**src/rtl/map_scan_ctrl.sv**
```systemverilog
`default_nettype none
// +----------------------------------------------------------------------------+
// | map_scan_ctrl: raster-walks one map in BRAM and streams (tile_id, x, y) to |
// | the tile renderer, drawing HERO_TILE at the player's cell.  Rev 1.0         |
// +----------------------------------------------------------------------------+
module map_scan_ctrl #(
  parameter int                MAP_WIDTH  = 16,
  parameter int                MAP_HEIGHT = 16,
  parameter int                ADDR_W     = 19,
  parameter int                TILE_W     = 16,
  parameter int                RD_LAT     = 1,
  parameter logic [TILE_W-1:0] HERO_TILE  = 16'h0040
) (
  input  logic              clk,
  input  logic              rstn,
  input  logic              start,
  input  logic [15:0]       map_id,
  input  logic [3:0]        player_x,
  input  logic [3:0]        player_y,
  output logic              busy,
  output logic              done,
  output logic [ADDR_W-1:0] bram_map_addr,
  input  logic [TILE_W-1:0] bram_map_data,
  output logic              tile_valid,
  input  logic              tile_ready,
  output logic [TILE_W-1:0] tile_id,
  output logic [3:0]        grid_x,
  output logic [3:0]        grid_y
);

  typedef enum logic [2:0] {
    S_IDLE  = 3'd0,
    S_ADDR  = 3'd1,
    S_WAIT  = 3'd2,
    S_ISSUE = 3'd3,
    S_DONE  = 3'd4
  } state_t;

  state_t              state_q, state_d;
  logic                busy_q, busy_d;
  logic                done_q, done_d;
  logic                valid_q, valid_d;
  logic [ADDR_W-1:0]   addr_q, addr_d;
  logic [TILE_W-1:0]   tile_q, tile_d;
  logic [3:0]          gx_q, gx_d, gy_q, gy_d;
  logic [3:0]          px_q, px_d, py_q, py_d;
  logic [15:0]         map_q, map_d;
  logic [1:0]          cnt_q, cnt_d;
  logic                last_col, last_cell;
  logic [3:0]          nx, ny;

  // Address arithmetic wraps modulo 2^ADDR_W, so large map IDs alias low.
  function automatic logic [ADDR_W-1:0] cell_addr(input logic [15:0] m,
                                                   input logic [3:0]  x,
                                                   input logic [3:0]  y);
    return ADDR_W'({m, 8'h00}) + ADDR_W'(y) * ADDR_W'(MAP_WIDTH) + ADDR_W'(x);
  endfunction

  assign last_col  = (gx_q == 4'(MAP_WIDTH - 1));
  assign last_cell = last_col && (gy_q == 4'(MAP_HEIGHT - 1));
  assign nx        = last_col ? 4'd0 : gx_q + 4'd1;
  assign ny        = last_col ? gy_q + 4'd1 : gy_q;

  always_comb begin
    state_d = state_q;
    busy_d  = busy_q;
    done_d  = 1'b0;
    valid_d = valid_q;
    addr_d  = addr_q;
    tile_d  = tile_q;
    gx_d    = gx_q;
    gy_d    = gy_q;
    px_d    = px_q;
    py_d    = py_q;
    map_d   = map_q;
    cnt_d   = cnt_q;
    case (state_q)
      S_IDLE: begin
        if (start) begin
          map_d   = map_id;
          px_d    = player_x;
          py_d    = player_y;
          gx_d    = 4'd0;
          gy_d    = 4'd0;
          busy_d  = 1'b1;
          addr_d  = cell_addr(map_id, 4'd0, 4'd0);
          state_d = S_ADDR;
        end
      end
      S_ADDR: begin
        cnt_d   = 2'(RD_LAT - 1);
        state_d = S_WAIT;
      end
      S_WAIT: begin
        if (cnt_q == 2'd0) begin
          tile_d  = (gx_q == px_q && gy_q == py_q) ? HERO_TILE : bram_map_data;
          valid_d = 1'b1;
          state_d = S_ISSUE;
        end else begin
          cnt_d = cnt_q - 2'd1;
        end
      end
      S_ISSUE: begin
        if (tile_ready) begin
          valid_d = 1'b0;
          if (last_cell) begin
            done_d  = 1'b1;
            state_d = S_DONE;
          end else begin
            gx_d    = nx;
            gy_d    = ny;
            addr_d  = cell_addr(map_q, nx, ny);
            state_d = S_ADDR;
          end
        end
      end
      S_DONE: begin
        busy_d  = 1'b0;
        state_d = S_IDLE;
      end
      default: state_d = S_IDLE;
    endcase
  end

  always_ff @(posedge clk or negedge rstn) begin
    if (!rstn) begin
      state_q <= S_IDLE;
      busy_q  <= 1'b0;
      done_q  <= 1'b0;
      valid_q <= 1'b0;
      addr_q  <= '0;
      tile_q  <= '0;
      gx_q    <= 4'd0;
      gy_q    <= 4'd0;
      px_q    <= 4'd0;
      py_q    <= 4'd0;
      map_q   <= 16'd0;
      cnt_q   <= 2'd0;
    end else begin
      state_q <= state_d;
      busy_q  <= busy_d;
      done_q  <= done_d;
      valid_q <= valid_d;
      addr_q  <= addr_d;
      tile_q  <= tile_d;
      gx_q    <= gx_d;
      gy_q    <= gy_d;
      px_q    <= px_d;
      py_q    <= py_d;
      map_q   <= map_d;
      cnt_q   <= cnt_d;
    end
  end

  assign busy          = busy_q;
  assign done          = done_q;
  assign tile_valid    = valid_q;
  assign bram_map_addr = addr_q;
  assign tile_id       = tile_q;
  assign grid_x        = gx_q;
  assign grid_y        = gy_q;

endmodule
`default_nettype wire

```
**config.mk**
```make
export PLATFORM = asap7
export DESIGN_NAME = map_scan_ctrl
export DESIGN_NICKNAME = d
export VERILOG_FILES = /design/src/rtl/map_scan_ctrl.sv
export SDC_FILE = /design/constraint.sdc
export NUM_CORES = 1
export LEC_CHECK = 0
export ABC_AREA = 1
export BUFFER_PORTS_ARGS = -buffer_cell BUFx2_ASAP7_75t_R
export CAP_MARGIN = 40
export CORE_UTILIZATION = 46
export CORNER = TC
export CTS_BUF_LIST = BUFx4_ASAP7_75t_R BUFx8_ASAP7_75t_R
export CTS_CLUSTER_SIZE = 10
export DETAILED_ROUTE_END_ITERATION = 6
export GPL_ROUTABILITY_DRIVEN = 0
export PLACE_DENSITY = 0.74
export SYNTH_ARGS = -nofsm -noshare
export SYNTH_HDL_FRONTEND = slang
export SYNTH_SLANG_ARGS = --single-unit
```
**constraint.sdc**
```tcl
# times in ps, capacitances in fF
create_clock -name clk -period 240 [get_ports clk]
set_input_delay 12 -clock clk [delete_from_list [all_inputs] [get_ports clk]]
set_output_delay 12 -clock clk [all_outputs]
set_load 0.5 [all_outputs]
```
-- After elaboration in Yosys (flattened, before gate mapping)
Cells that the tools add are included.
- add/sub/neg operators: 5
- eq/ne operators: 13
- mux-type cells: 29
- reduce and logical (&&, ||, !) cells: 15
- operator list (kind ; count):
    2-to-1 mux 19 bit ; 3
    one-hot mux 19 bit (2 select lines) ; 1
    2-to-1 mux 4 bit ; 7
    adder 19 x 4 -> 19 bit ; 1
    adder 19 x 8 -> 19 bit ; 1
    2-to-1 mux 16 bit ; 1
    one-hot mux 4 bit (2 select lines) ; 2
    2-to-1 mux 3 bit ; 4
    one-hot mux 3 bit (4 select lines) ; 1
    != test 2 bit (second input constant) ; 5
    adder 4 x 1 -> 4 bit (second input constant) ; 2
    == test 4 bit ; 2
    == test 4 bit (second input constant) ; 2
    AND reduction 2 bit ; 4
    nonzero test 2 bit ; 4
    == test 3 x 2 -> 1 bit (second input constant) ; 2
    2-to-1 mux 1 bit ; 6
    AND reduction 3 bit ; 2
    one-hot mux 1 bit (2 select lines) ; 2
    one-hot mux 2 bit (2 select lines) ; 1
    AND reduction 4 bit ; 1
    == test 3 x 1 -> 1 bit (second input constant) ; 1
    == test 3 bit (second input constant) ; 1
    zero test 3 bit ; 1
    other kinds (4) ; 5
- flip-flop bits (word level): 70
- input port bits: 44
- output and inout port bits: 46
- logic and storage cells: 74

-- Logic depth before layout (Yosys ltp)
Gate-level depths: netlist of the first run.
- depth in word-level cells: 7
- mapped depth: 8
- depth with buffers taken out: 7

-- Worst setup path before layout of the first run
Ideal clock, no wire load.
- kind: register -> register
- start point: reg state_q[0]
- end point: reg addr_q[18] (netlist: bram_map_addr[18])
- arrival time: 245.1 ps
- required time: 215.8 ps
- setup slack: -29.3 ps
- stages on the path, launching flop included: 8
- buffers on the path: 1
- period minus slack after synthesis: 269.3 ps
- cells stage by stage: DFFASRHQNx1 NOR2x2 NAND2x2 AOI21x1 OAI21x1 BUFx6f NOR2x1 AOI21x1
- longest elaborated chain between the ends: 3
- ends and longest elaborated chain (element ; RTL line ; source):
    from (decl) ; 39 ; state_t state_q, state_d;
    from (signal assigned) ; 140 ; state_q <= state_d;
    == test 3 x 2 -> 1 bit / zero test 3 bit (equally long branches) ; 77 ; case (state_q)
    != test 2 bit (no source line) / nonzero test 2 bit (equally long branches) ; n/a ;
    AND reduction 4 bit (no source line) ; n/a ;
    to (signal assigned) ; 144 ; addr_q <= addr_d;
    to (decl) ; 43 ; logic [ADDR_W-1:0] addr_q, addr_d;
Parallel ways exist; a longest one is shown, timed or not.
A chain may end at the register's enable or synchronous reset.

-- Worst setup path in the final report of the first run
- start point: reg state_q[0]
- end point: reg addr_q[13] (netlist: bram_map_addr[13])
The elaborated chain is that of the path after synthesis.

==> results.ini, run 1 <==
[placement]
dp_hpwl_um = 697.8
place_ws_ps = -35.25
numPortBuffers = 84

[die]
die_h_um = 12.21
rows = 37
ioPinCount = 90
initial_utilization = 0.4727
die_w_um = 12.21
die_area_um2 = 149.0
core-area_um2 = 101.4

[layout]
seqCellArea_um2 = 23.50
nets = 647
multi_input_area_um2 = 20.60
final_cell_mix = 163 x BUFx2, 62 x DFFASRHQNx1, 62 x TIEHIx1, 51 x NOR2x1, 50 x INVx1
drive_gt1_frac = 0.4250
antenna_cells = 0
final_common_cell = BUFx2
nFillCells = 518
syn2layout_area_growth_pct = 45.99

[sta]
setup_violations = 41
fin_ws_ps = -25.92
worst_pin_slew_ps = 145.5
finClkSkew_ps = 3.666
hold_ws_ps = -2.544
fin_crit_sh = 1.108
slew_headroom = 0.5452
fmax_mhz = 3761
drv_slew = 0
period_needed_ps = 265.9
rsz0062_at_grt = true
hold_violations = 1

[drt]
wl_um = 1031
maxUsedRoutingLayer = M5
wl_m4_um = 96
vias = 3813
drtIter0Drc = 66
wl_m3_um = 532
wl_m2_um = 346
via_per_inst = 5.599
drc = 0
drt-wirelength-per-cell_um = 1.514
dr.pass1.iters = 2
drtAntennaViolNets = 0

[yosys]
synth-async-reset-ratio = 1.000
yosysTopAreaCell = DFFASRHQNx1
syn_area_per_cell_um2 = 0.1418
yosysSeqAreaShare = 0.4903
syn_area_um2 = 47.94
syn_inst = 338
synth-main-ff-cell = DFFASRHQNx1
ys_types = 26
synth_area_leaders = DFFASRHQNx1 49%, NOR2x1 9.7%, AO21x1 6.8%, NAND2x1 6.6%, INVx1 4.6%
yosysTopAreaCellShare = 0.4903
synth_warnings = 1
synth-seq-cells = 62

[clock_network]
cts.sinks = 62
cts_tree = done
cts_max_path_buffers = 2
clk_pin_slew_ps = 21
cts_root_buffer = BUFx4
cts_htree_levels = 3
numCtsBuffers = 9
clock_latency_ps = 62

[global_routing]
grt_pass1_vias = 3663
grt_pass1_wl_um = 1670
track_usage = 0.08631
grt_max_degree = 63
overflow = 0

[worst_setup_path]
cp_cell_sequence = BUFx3 -> NOR2x2 -> NAND3x1 -> INVx1 -> NOR2x1 -> OAI21x1 -> BUFx10 -> NOR2x1 -> AOI21x1
startpoint_type = flop
cp_slowest_cell = DFFASRHQNx1
cp_slowest_stage_delay_ps = 64
crit_type = reg2reg
critPathArrivalTime_ps = 310
required_ps = 284
cp_common_cell = NOR2x1
path_max_fanout = 17
end_kind = flop

[hold_path]
min_path_type = in2async

[pwr]
powerDensity_nw_per_um2 = 24730
leakage_uw = 0.05219
ir_worst_vdd_mv = 9.615

[run_status]
status = finished, violations left
violations = hold timing, setup timing

[flow_run]
drv_cap = 0

==> Yosys cell counts, types with 2 or more instances <==
library cell,count
AND3x1,6
NAND2x1,36
BUFx3,3
BUFx6f,2
AOI21x1,13
XOR2x2,9
AND2x2,9
INVx1,50
BUFx2,17
AND4x1,2
OAI22x1,15
OR3x1,3
OA21x2,2
AO21x1,37
NOR2x1,53
DFFASRHQNx1,62
OAI21x1,10
==> cell type report <==
class	instances	share of cell area
Sequential cell	62	0.3358
Multi-Input combinational cell	202	0.2944
Timing Repair Buffer	215	0.2465
Tie cell	62	0.03875
Inverter	51	0.03208
Tap cell	74	0.03083
Clock buffer	10	0.01563
Clock inverter	5	0.006042
==> sequential cells by signal, indices dropped and copies added, names as in the netlist <==
| register | cells |
|---|---|
| tile_valid | 1 |
| cnt_q | 2 |
| py_q | 4 |
| done | 1 |
| px_q | 4 |
| state_q | 3 |
| tile_id | 16 |
| map_q | 11 |
| busy | 1 |
| bram_map_addr | 19 |
==> cells by family after synthesis <==
| logic type | after synthesis | share of synthesized area |
|---|---|---|
| AO/OA/AOI/OAI | 79 | 0.1800 |
| XOR/XNOR | 9 | 0.03011 |
| buffers and inverters | 73 | 0.08425 |
| flip-flops | 62 | 0.4903 |
| other | 1 | 0.0009124 |
| AND/OR/NAND/NOR | 114 | 0.2144 |
==> worst paths after layout <==
check	start	end	slack [ps]	cells past startpoint
setup / recovery	state_q[0]	bram_map_addr[13]	-26	9
setup reg to reg	state_q[0]	bram_map_addr[13]	-26	9
hold / removal	rstn	tile_id[14]	-3	4
min in group clk	player_x[1]	px_q[1]	3	4
max in group asynchronous	rstn	py_q[1]	193	4
hold reg to reg	tile_id[14]	tile_id[14]	57	1
==> per-layer routing <==
layer,vias to the layer above,global-route usage
M7,-,0
M6,0,0
M5,0,0.04091
M4,54,0.02593
M3,232,0.1749
M2,2004,0.1831
M1,1523,-
==> timing repair <==
item / in CTS / in global routing
hold buffers: 74 / 4
gates cloned: 0 / 4
setup buffers: 1 / 11
endpoints found under the hold margin: 111 / 4
resized for setup: 1 / 13
pin swaps: 2 / 3
setup endpoints to repair: 40 / 55
==> report_power, final <==
part	leakage [uW]	internal, uW	switching [uW]
clock	0.00180	90.5	115
combinational	0.0399	479	468
sequential	0.0105	476	103
==> critical path: cells and delay by family (launching register included) <==
kind | cells | cell delay (ps)
AO/OA/AOI/OAI | 2 | 32
AND/OR/NAND/NOR | 4 | 68
flip-flops | 1 | 64
buffers and inverters | 3 | 79
==> per-stage QoR <==
stage | instance area [um2] | cells | utilization | TNS [ps] | power [uW]
2_1_floorplan | 50.84 | 399 | - | -669.7 | 1211
3_3_place_gp | 60.97 | 572 | 0.6012 | -748.1 | 1416
3_5_place_dp | 60.97 | 572 | 0.6012 | -983.1 | 1431
4_1_cts | 68.03 | 662 | 0.6708 | -808.2 | 1661
5_1_grt | 69.98 | 681 | 0.6901 | -964.3 | 1807
6_report | 69.98 | 681 | 0.6901 | -592.6 | 1731
Note: power is estimated with default switching activity, not from simulation.
==> run 2, diff against run 1 <==
--- a/config.mk
+++ b/config.mk
@@ -7,3 +7,2 @@
 export LEC_CHECK = 0
-export ABC_AREA = 1
 export BUFFER_PORTS_ARGS = -buffer_cell BUFx2_ASAP7_75t_R
--- a/constraint.sdc
+++ b/constraint.sdc
@@ -4,2 +4,2 @@
 set_output_delay 12 -clock clk [all_outputs]
-set_load 0.5 [all_outputs]
+set_load 5 [all_outputs]
==> run 2 against run 1 <==
Effect of this change: the flow finishes with violations (setup timing); largest power group unchanged; area after synthesis fell by 7.3%; non-clock buffer count is 10 lower; combinational power decreased by 3.3%; routed wire length down 3.2%; sequential share of layout area increased by 2.4 points; global-route usage is 0.42 points higher; cell count down 8.2%; power shrank 2.7%; via count decreased by 4.0%; critical path type unchanged; register-to-register slack hardly changed; core utilization fell by 0.33 points; sequential power fell by 3%.
==> results.ini, run 2 <==
[yosys]
yosysMostFrequentCell = DFFASRHQNx1
synth-seq-cells = 62
synth-async-reset-ratio = 1.000
synth_area_leaders = DFFASRHQNx1 53%, AO21x1 5.7%, INVx1 4.7%, NOR2x1 4.7%, AO22x1 4.4%
synth_warnings = 1
syn_area_per_cell_um2 = 0.1511
synth_commonest_cells = 62 x DFFASRHQNx1, 48 x INVx1, 29 x AO21x1
syn_inst = 294
synth-main-ff-cell = DFFASRHQNx1
syn_area_um2 = 44.43
yosysSeqAreaShare = 0.5290
yosysTopAreaCell = DFFASRHQNx1
yosysTopAreaCellShare = 0.5290
ys_types = 34

[placement]
place_ws_ps = -29.99
numPortBuffers = 84
dp_hpwl_um = 670.2

[sta]
fmax_mhz = 3782
slew_headroom = 0.7405
drv_slew = 0
period_needed_ps = 264.4
setup_violations = 34
tns_ps = -604.3
fin_crit_sh = 1.102
hold_ws_ps = 2.929
hold_violations = 0
fin_ws_ps = -24.44
finClkSkew_ps = 4.053
worst_pin_slew_ps = 83.03
rsz0062_at_grt = true

[worst_setup_path]
crit_type = reg2reg
cp_slowest_cell = DFFASRHQNx1
critPathArrivalTime_ps = 318
end_kind = flop
startpoint_type = flop
required_ps = 294
path_max_fanout = 16
cp_cell_sequence = BUFx3 -> XNOR2x2 -> AND4x1 -> AND5x1 -> NOR2x1 -> BUFx6f -> AO22x1
cp_slowest_stage_delay_ps = 65
r2r_cells = 7

[clock_network]
numCtsBuffers = 9
clock_latency_ps = 61
cts_max_path_buffers = 2
clk_pin_slew_ps = 21
cts.sinks = 62
cts_htree_levels = 3
cts_root_buffer = BUFx4
cts_tree = done

[drt]
drt-wirelength-per-cell_um = 1.597
dr.pass1.iters = 4
drc = 0
via_per_inst = 5.859
vias = 3662
drtAntennaViolNets = 0
wl_m4_um = 116
drtIter0Drc = 80
wl_m3_um = 490
wl_um = 998
wl_m2_um = 355

[layout]
nets = 592
final_cell_mix = 159 x BUFx2, 62 x DFFASRHQNx1, 62 x TIEHIx1, 47 x INVx1, 38 x BUFx3
final_common_cell = BUFx2
antenna_cells = 0
syn2layout_area_growth_pct = 46.87
largest_reg_flops = 19
drive_gt1_frac = 0.4738

[die]
ioPinCount = 90
die_h_um = 11.83
core-area_um2 = 95.00
die_area_um2 = 139.9
initial_utilization = 0.4676
die_w_um = 11.83
rows = 36

[run_status]
violations = setup timing
status = finished, violations left

[global_routing]
overflow = 0
grt_pass1_wl_um = 1650
grt_pass1_vias = 3605
track_usage = 0.09050
grt_max_degree = 56

[hold_path]
min_path_type = in2reg
holdPathStages = 4

[pwr]
leakage_uw = 0.04733
ir_worst_vdd_mv = 8.859
powerDensity_nw_per_um2 = 25820

[flow_run]
drv_cap = 0

## run 2: routing by layer
metal  GRT usage  vias up  part of all wire
M5       0.02952        0             0.035
M3        0.1867      229              0.49
M6             0        0                 0
M4       0.03431       39              0.12
M7             0        -                 0
M1             -     1415                 -
M2        0.1937     1979              0.36
## run 2: through the flow
step	area [um2]	power (uW)	utilization	std cells
floorplan	47.18	1201	-	355
global placement	56.86	1409	0.5985	524
detailed placement	56.86	1419	0.5985	524
CTS	64.84	1665	0.6825	623
global route	65.25	1743	0.6868	625
finish	65.25	1684	0.6868	625
## run 2: cell families after synthesis
| group | after synthesis | synth area share |
|---|---|---|
| AND/OR/NAND/NOR | 67 | 0.1405 |
| flip-flops | 62 | 0.5290 |
| XOR/XNOR | 8 | 0.02888 |
| other | 1 | 0.0009846 |
| buffers and inverters | 72 | 0.09189 |
| AO/OA/AOI/OAI | 84 | 0.2087 |
## run 2: report_power, final
| part | switching, uW | internal (uW) |
|---|---|---|
| logic | 488 | 427 |
| clock network | 107 | 101 |
| registers | 85.0 | 476 |
| total | 680 | 1000 |
## run 2: final timing paths
path                                       start         end  slack, ps
worst min register to register        tile_valid  tile_valid         56
max in group asynchronous                   rstn     py_q[1]        185
worst max register to register  bram_map_addr[4]  tile_id[4]        -24
worst min-delay path                 player_y[0]     py_q[0]          3
min in group asynchronous                   rstn  tile_id[5]         11
worst max-delay path            bram_map_addr[4]  tile_id[4]        -24
## run 2: repair_timing
action / in CTS / in global routing
gates cloned: 1 / 1
pin swaps: 12 / 2
setup buffers: 6 / 1
gates resized for setup: 6 / 7
hold endpoints to repair: 110 / 0
setup endpoints to repair: 33 / 43
hold buffers: 76 / 0
## run 2: worst max-delay path, delay by kind of cell, from the launching register on
family	cells	cell delay, ps
buffers and inverters	2	49
xor gates and xnor gates	1	28
and+or+nand+nor	3	82
DFF	1	65
AOI/OAI and AO/OA	1	29
## run 2: layout make-up
cell class	count	area (um2)
Fill cell	466	29.76
Sequential cell	62	23.50
Multi-Input combinational cell	160	17.18
Timing Repair Buffer	205	16.08
Tie cell	62	2.712
Inverter	48	2.114
Tap cell	72	2.100
Clock buffer	12	1.298
Clock inverter	4	0.2624
==> run 3, diff against run 2 <==
Settings changed: CORE_UTILIZATION 46 to 48, PLACE_DENSITY 0.74 to 0.77.
==> run 3 against run 2 <==
Effect of this change: the flow still finishes with violations (setup timing); die area down 3.5%; clock-buffer cell count is 3 lower; routed wire length up 7.2%; worst setup slack worse by 4.6 ps; global-route usage up 0.58 points; clock skew fell by 0.28 ps; critical path type unchanged; largest cell class unchanged.
==> results.ini, run 3 (synthesis results as in run 2) <==
[worst_setup_path]
crit_type = reg2reg
cp_slowest_stage_delay_ps = 67
end_kind = flop
startpoint_type = flop
cp_num_buf_inv = 1
cp_top_family = compound AO/OA/AOI/OAI gates
critPathArrivalTime_ps = 314
cp_cell_sequence = OR4x2 -> OR2x6 -> AO21x2 -> BUFx6f -> OA211x2 -> AOI21x1
path_max_fanout = 7
required_ps = 285
cp_slowest_cell = DFFASRHQNx1

[drt]
drc = 0
wl_m3_um = 554
dr.pass1.iters = 3
wl_m4_um = 79
wl_m2_um = 360
via_per_inst = 5.930
vias = 3807
drtIter0Drc = 83
wl_um = 1070
drtAntennaViolNets = 0
drt-wirelength-per-cell_um = 1.667

[die]
ioPinCount = 90
rows = 35
die_area_um2 = 135.0
initial_utilization = 0.4918
core-area_um2 = 90.32
die_w_um = 11.62
die_h_um = 11.62

[sta]
period_needed_ps = 269.0
fin_crit_sh = 1.121
slew_headroom = 0.6766
finClkSkew_ps = 3.775
fmax_mhz = 3717
rsz0062_at_grt = true
setup_violations = 36
drv_slew = 0
hold_violations = 0
fin_ws_ps = -29.00
worst_pin_slew_ps = 103.5

[pwr]
leakage_uw = 0.04986
fin_total_pwr_uw = 1696
ir_worst_vdd_mv = 7.943
powerDensity_nw_per_um2 = 25390

[layout]
antenna_cells = 0
final_cell_mix = 171 x BUFx2, 62 x DFFASRHQNx1, 62 x TIEHIx1, 47 x INVx1, 44 x BUFx3
fin_area_um2 = 66.79
largest_reg_flops = 19
drive_gt1_frac = 0.4913
nFillCells = 432
finalNonFillerCells = 642
nets = 611
final_common_cell = BUFx2
final_util = 0.7395
syn2layout_area_growth_pct = 50.35

[global_routing]
track_usage = 0.09632
grt_pass1_wl_um = 1683
grt_max_degree = 35
overflow = 0
grt_pass1_vias = 3705

[placement]
place_area_um2 = 57.30
placedCellCount = 527
dp_hpwl_um = 713.7
numPortBuffers = 84

[clock_network]
clk_pin_slew_ps = 23
cts_root_buffer = BUFx4
cts_max_path_buffers = 2
numCtsBuffers = 9
cts_htree_levels = 3
cts_tree = done
clock_latency_ps = 62
cts.sinks = 62

[run_status]
violations = setup timing
status = finished, violations left

[hold_path]
min_path_type = in2reg

[flow_run]
drv_cap = 0

run 3: repair_timing:
action                                 CTS  global route
setup buffers                            4             7
setup endpoints to repair               51            54
gates cloned                             0             1
hold buffers                            82             5
endpoints found under the hold margin   70             5
resized for setup                        5             9
pin swaps                                4             6
run 3: worst register-to-register path, delay by kind of cell, from the launching register on:
family,cells,stage delay (ps)
flip-flops,1,67
AND/OR/NAND/NOR,2,81
AO/OA/AOI/OAI,3,82
buffers and inverters,1,23
run 3: cell type report:
type / count / area, um2 / share of cell area
well taps: 70 / 2.041 / 0.03056
tie cells: 62 / 2.712 / 0.04060
repair buffers: 225 / 17.77 / 0.2661
clock inverters: 7 / 0.5978 / 0.008950
flip-flops and latches: 62 / 23.50 / 0.3519
multi-input cells: 159 / 17.13 / 0.2565
clock buffers: 9 / 0.9185 / 0.01375
inverters: 48 / 2.114 / 0.03165
run 3: final timing paths:
path	cells past startpoint	startpoint	slack, ps	end
setup / recovery	6	bram_map_addr[1]	-29	bram_map_addr[17]
hold / removal	4	player_y[1]	2	py_q[1]
setup reg to reg	6	bram_map_addr[1]	-29	bram_map_addr[17]
hold reg to reg	1	bram_map_addr[10]	57	bram_map_addr[10]
max in group asynchronous	5	rstn	177	bram_map_addr[8]
min in group asynchronous	5	rstn	12	busy
run 3: report_power, final:
part | leakage, uW | switching (uW) | internal, uW
Clock | 0.00176 | 127 | 81.5
Combinational | 0.0375 | 493 | 434
Sequential | 0.0106 | 84.5 | 475
run 3: metal layers:
metal | global-route usage | vias to the layer above | share of wire
M3 | 0.2051 | 245 | 0.52
M4 | 0.02542 | 72 | 0.074
M6 | 0 | 0 | 0
M5 | 0.04714 | 0 | 0.071
M1 | - | 1451 | -
M7 | 0 | - | 0
M2 | 0.1941 | 2039 | 0.34
run 3: through the flow:
stage	setup TNS (ps)	hold slack [ps]	setup slack, ps
2_1_floorplan	-784.9	-9.163	-47.37
3_3_place_gp	-727.8	32.02	-24.12
3_5_place_dp	-851.1	32.19	-29.82
4_1_cts	-801.5	0.1087	-27.79
5_1_grt	-1062	-0.5888	-36.44
6_report	-842.1	1.956	-29.00
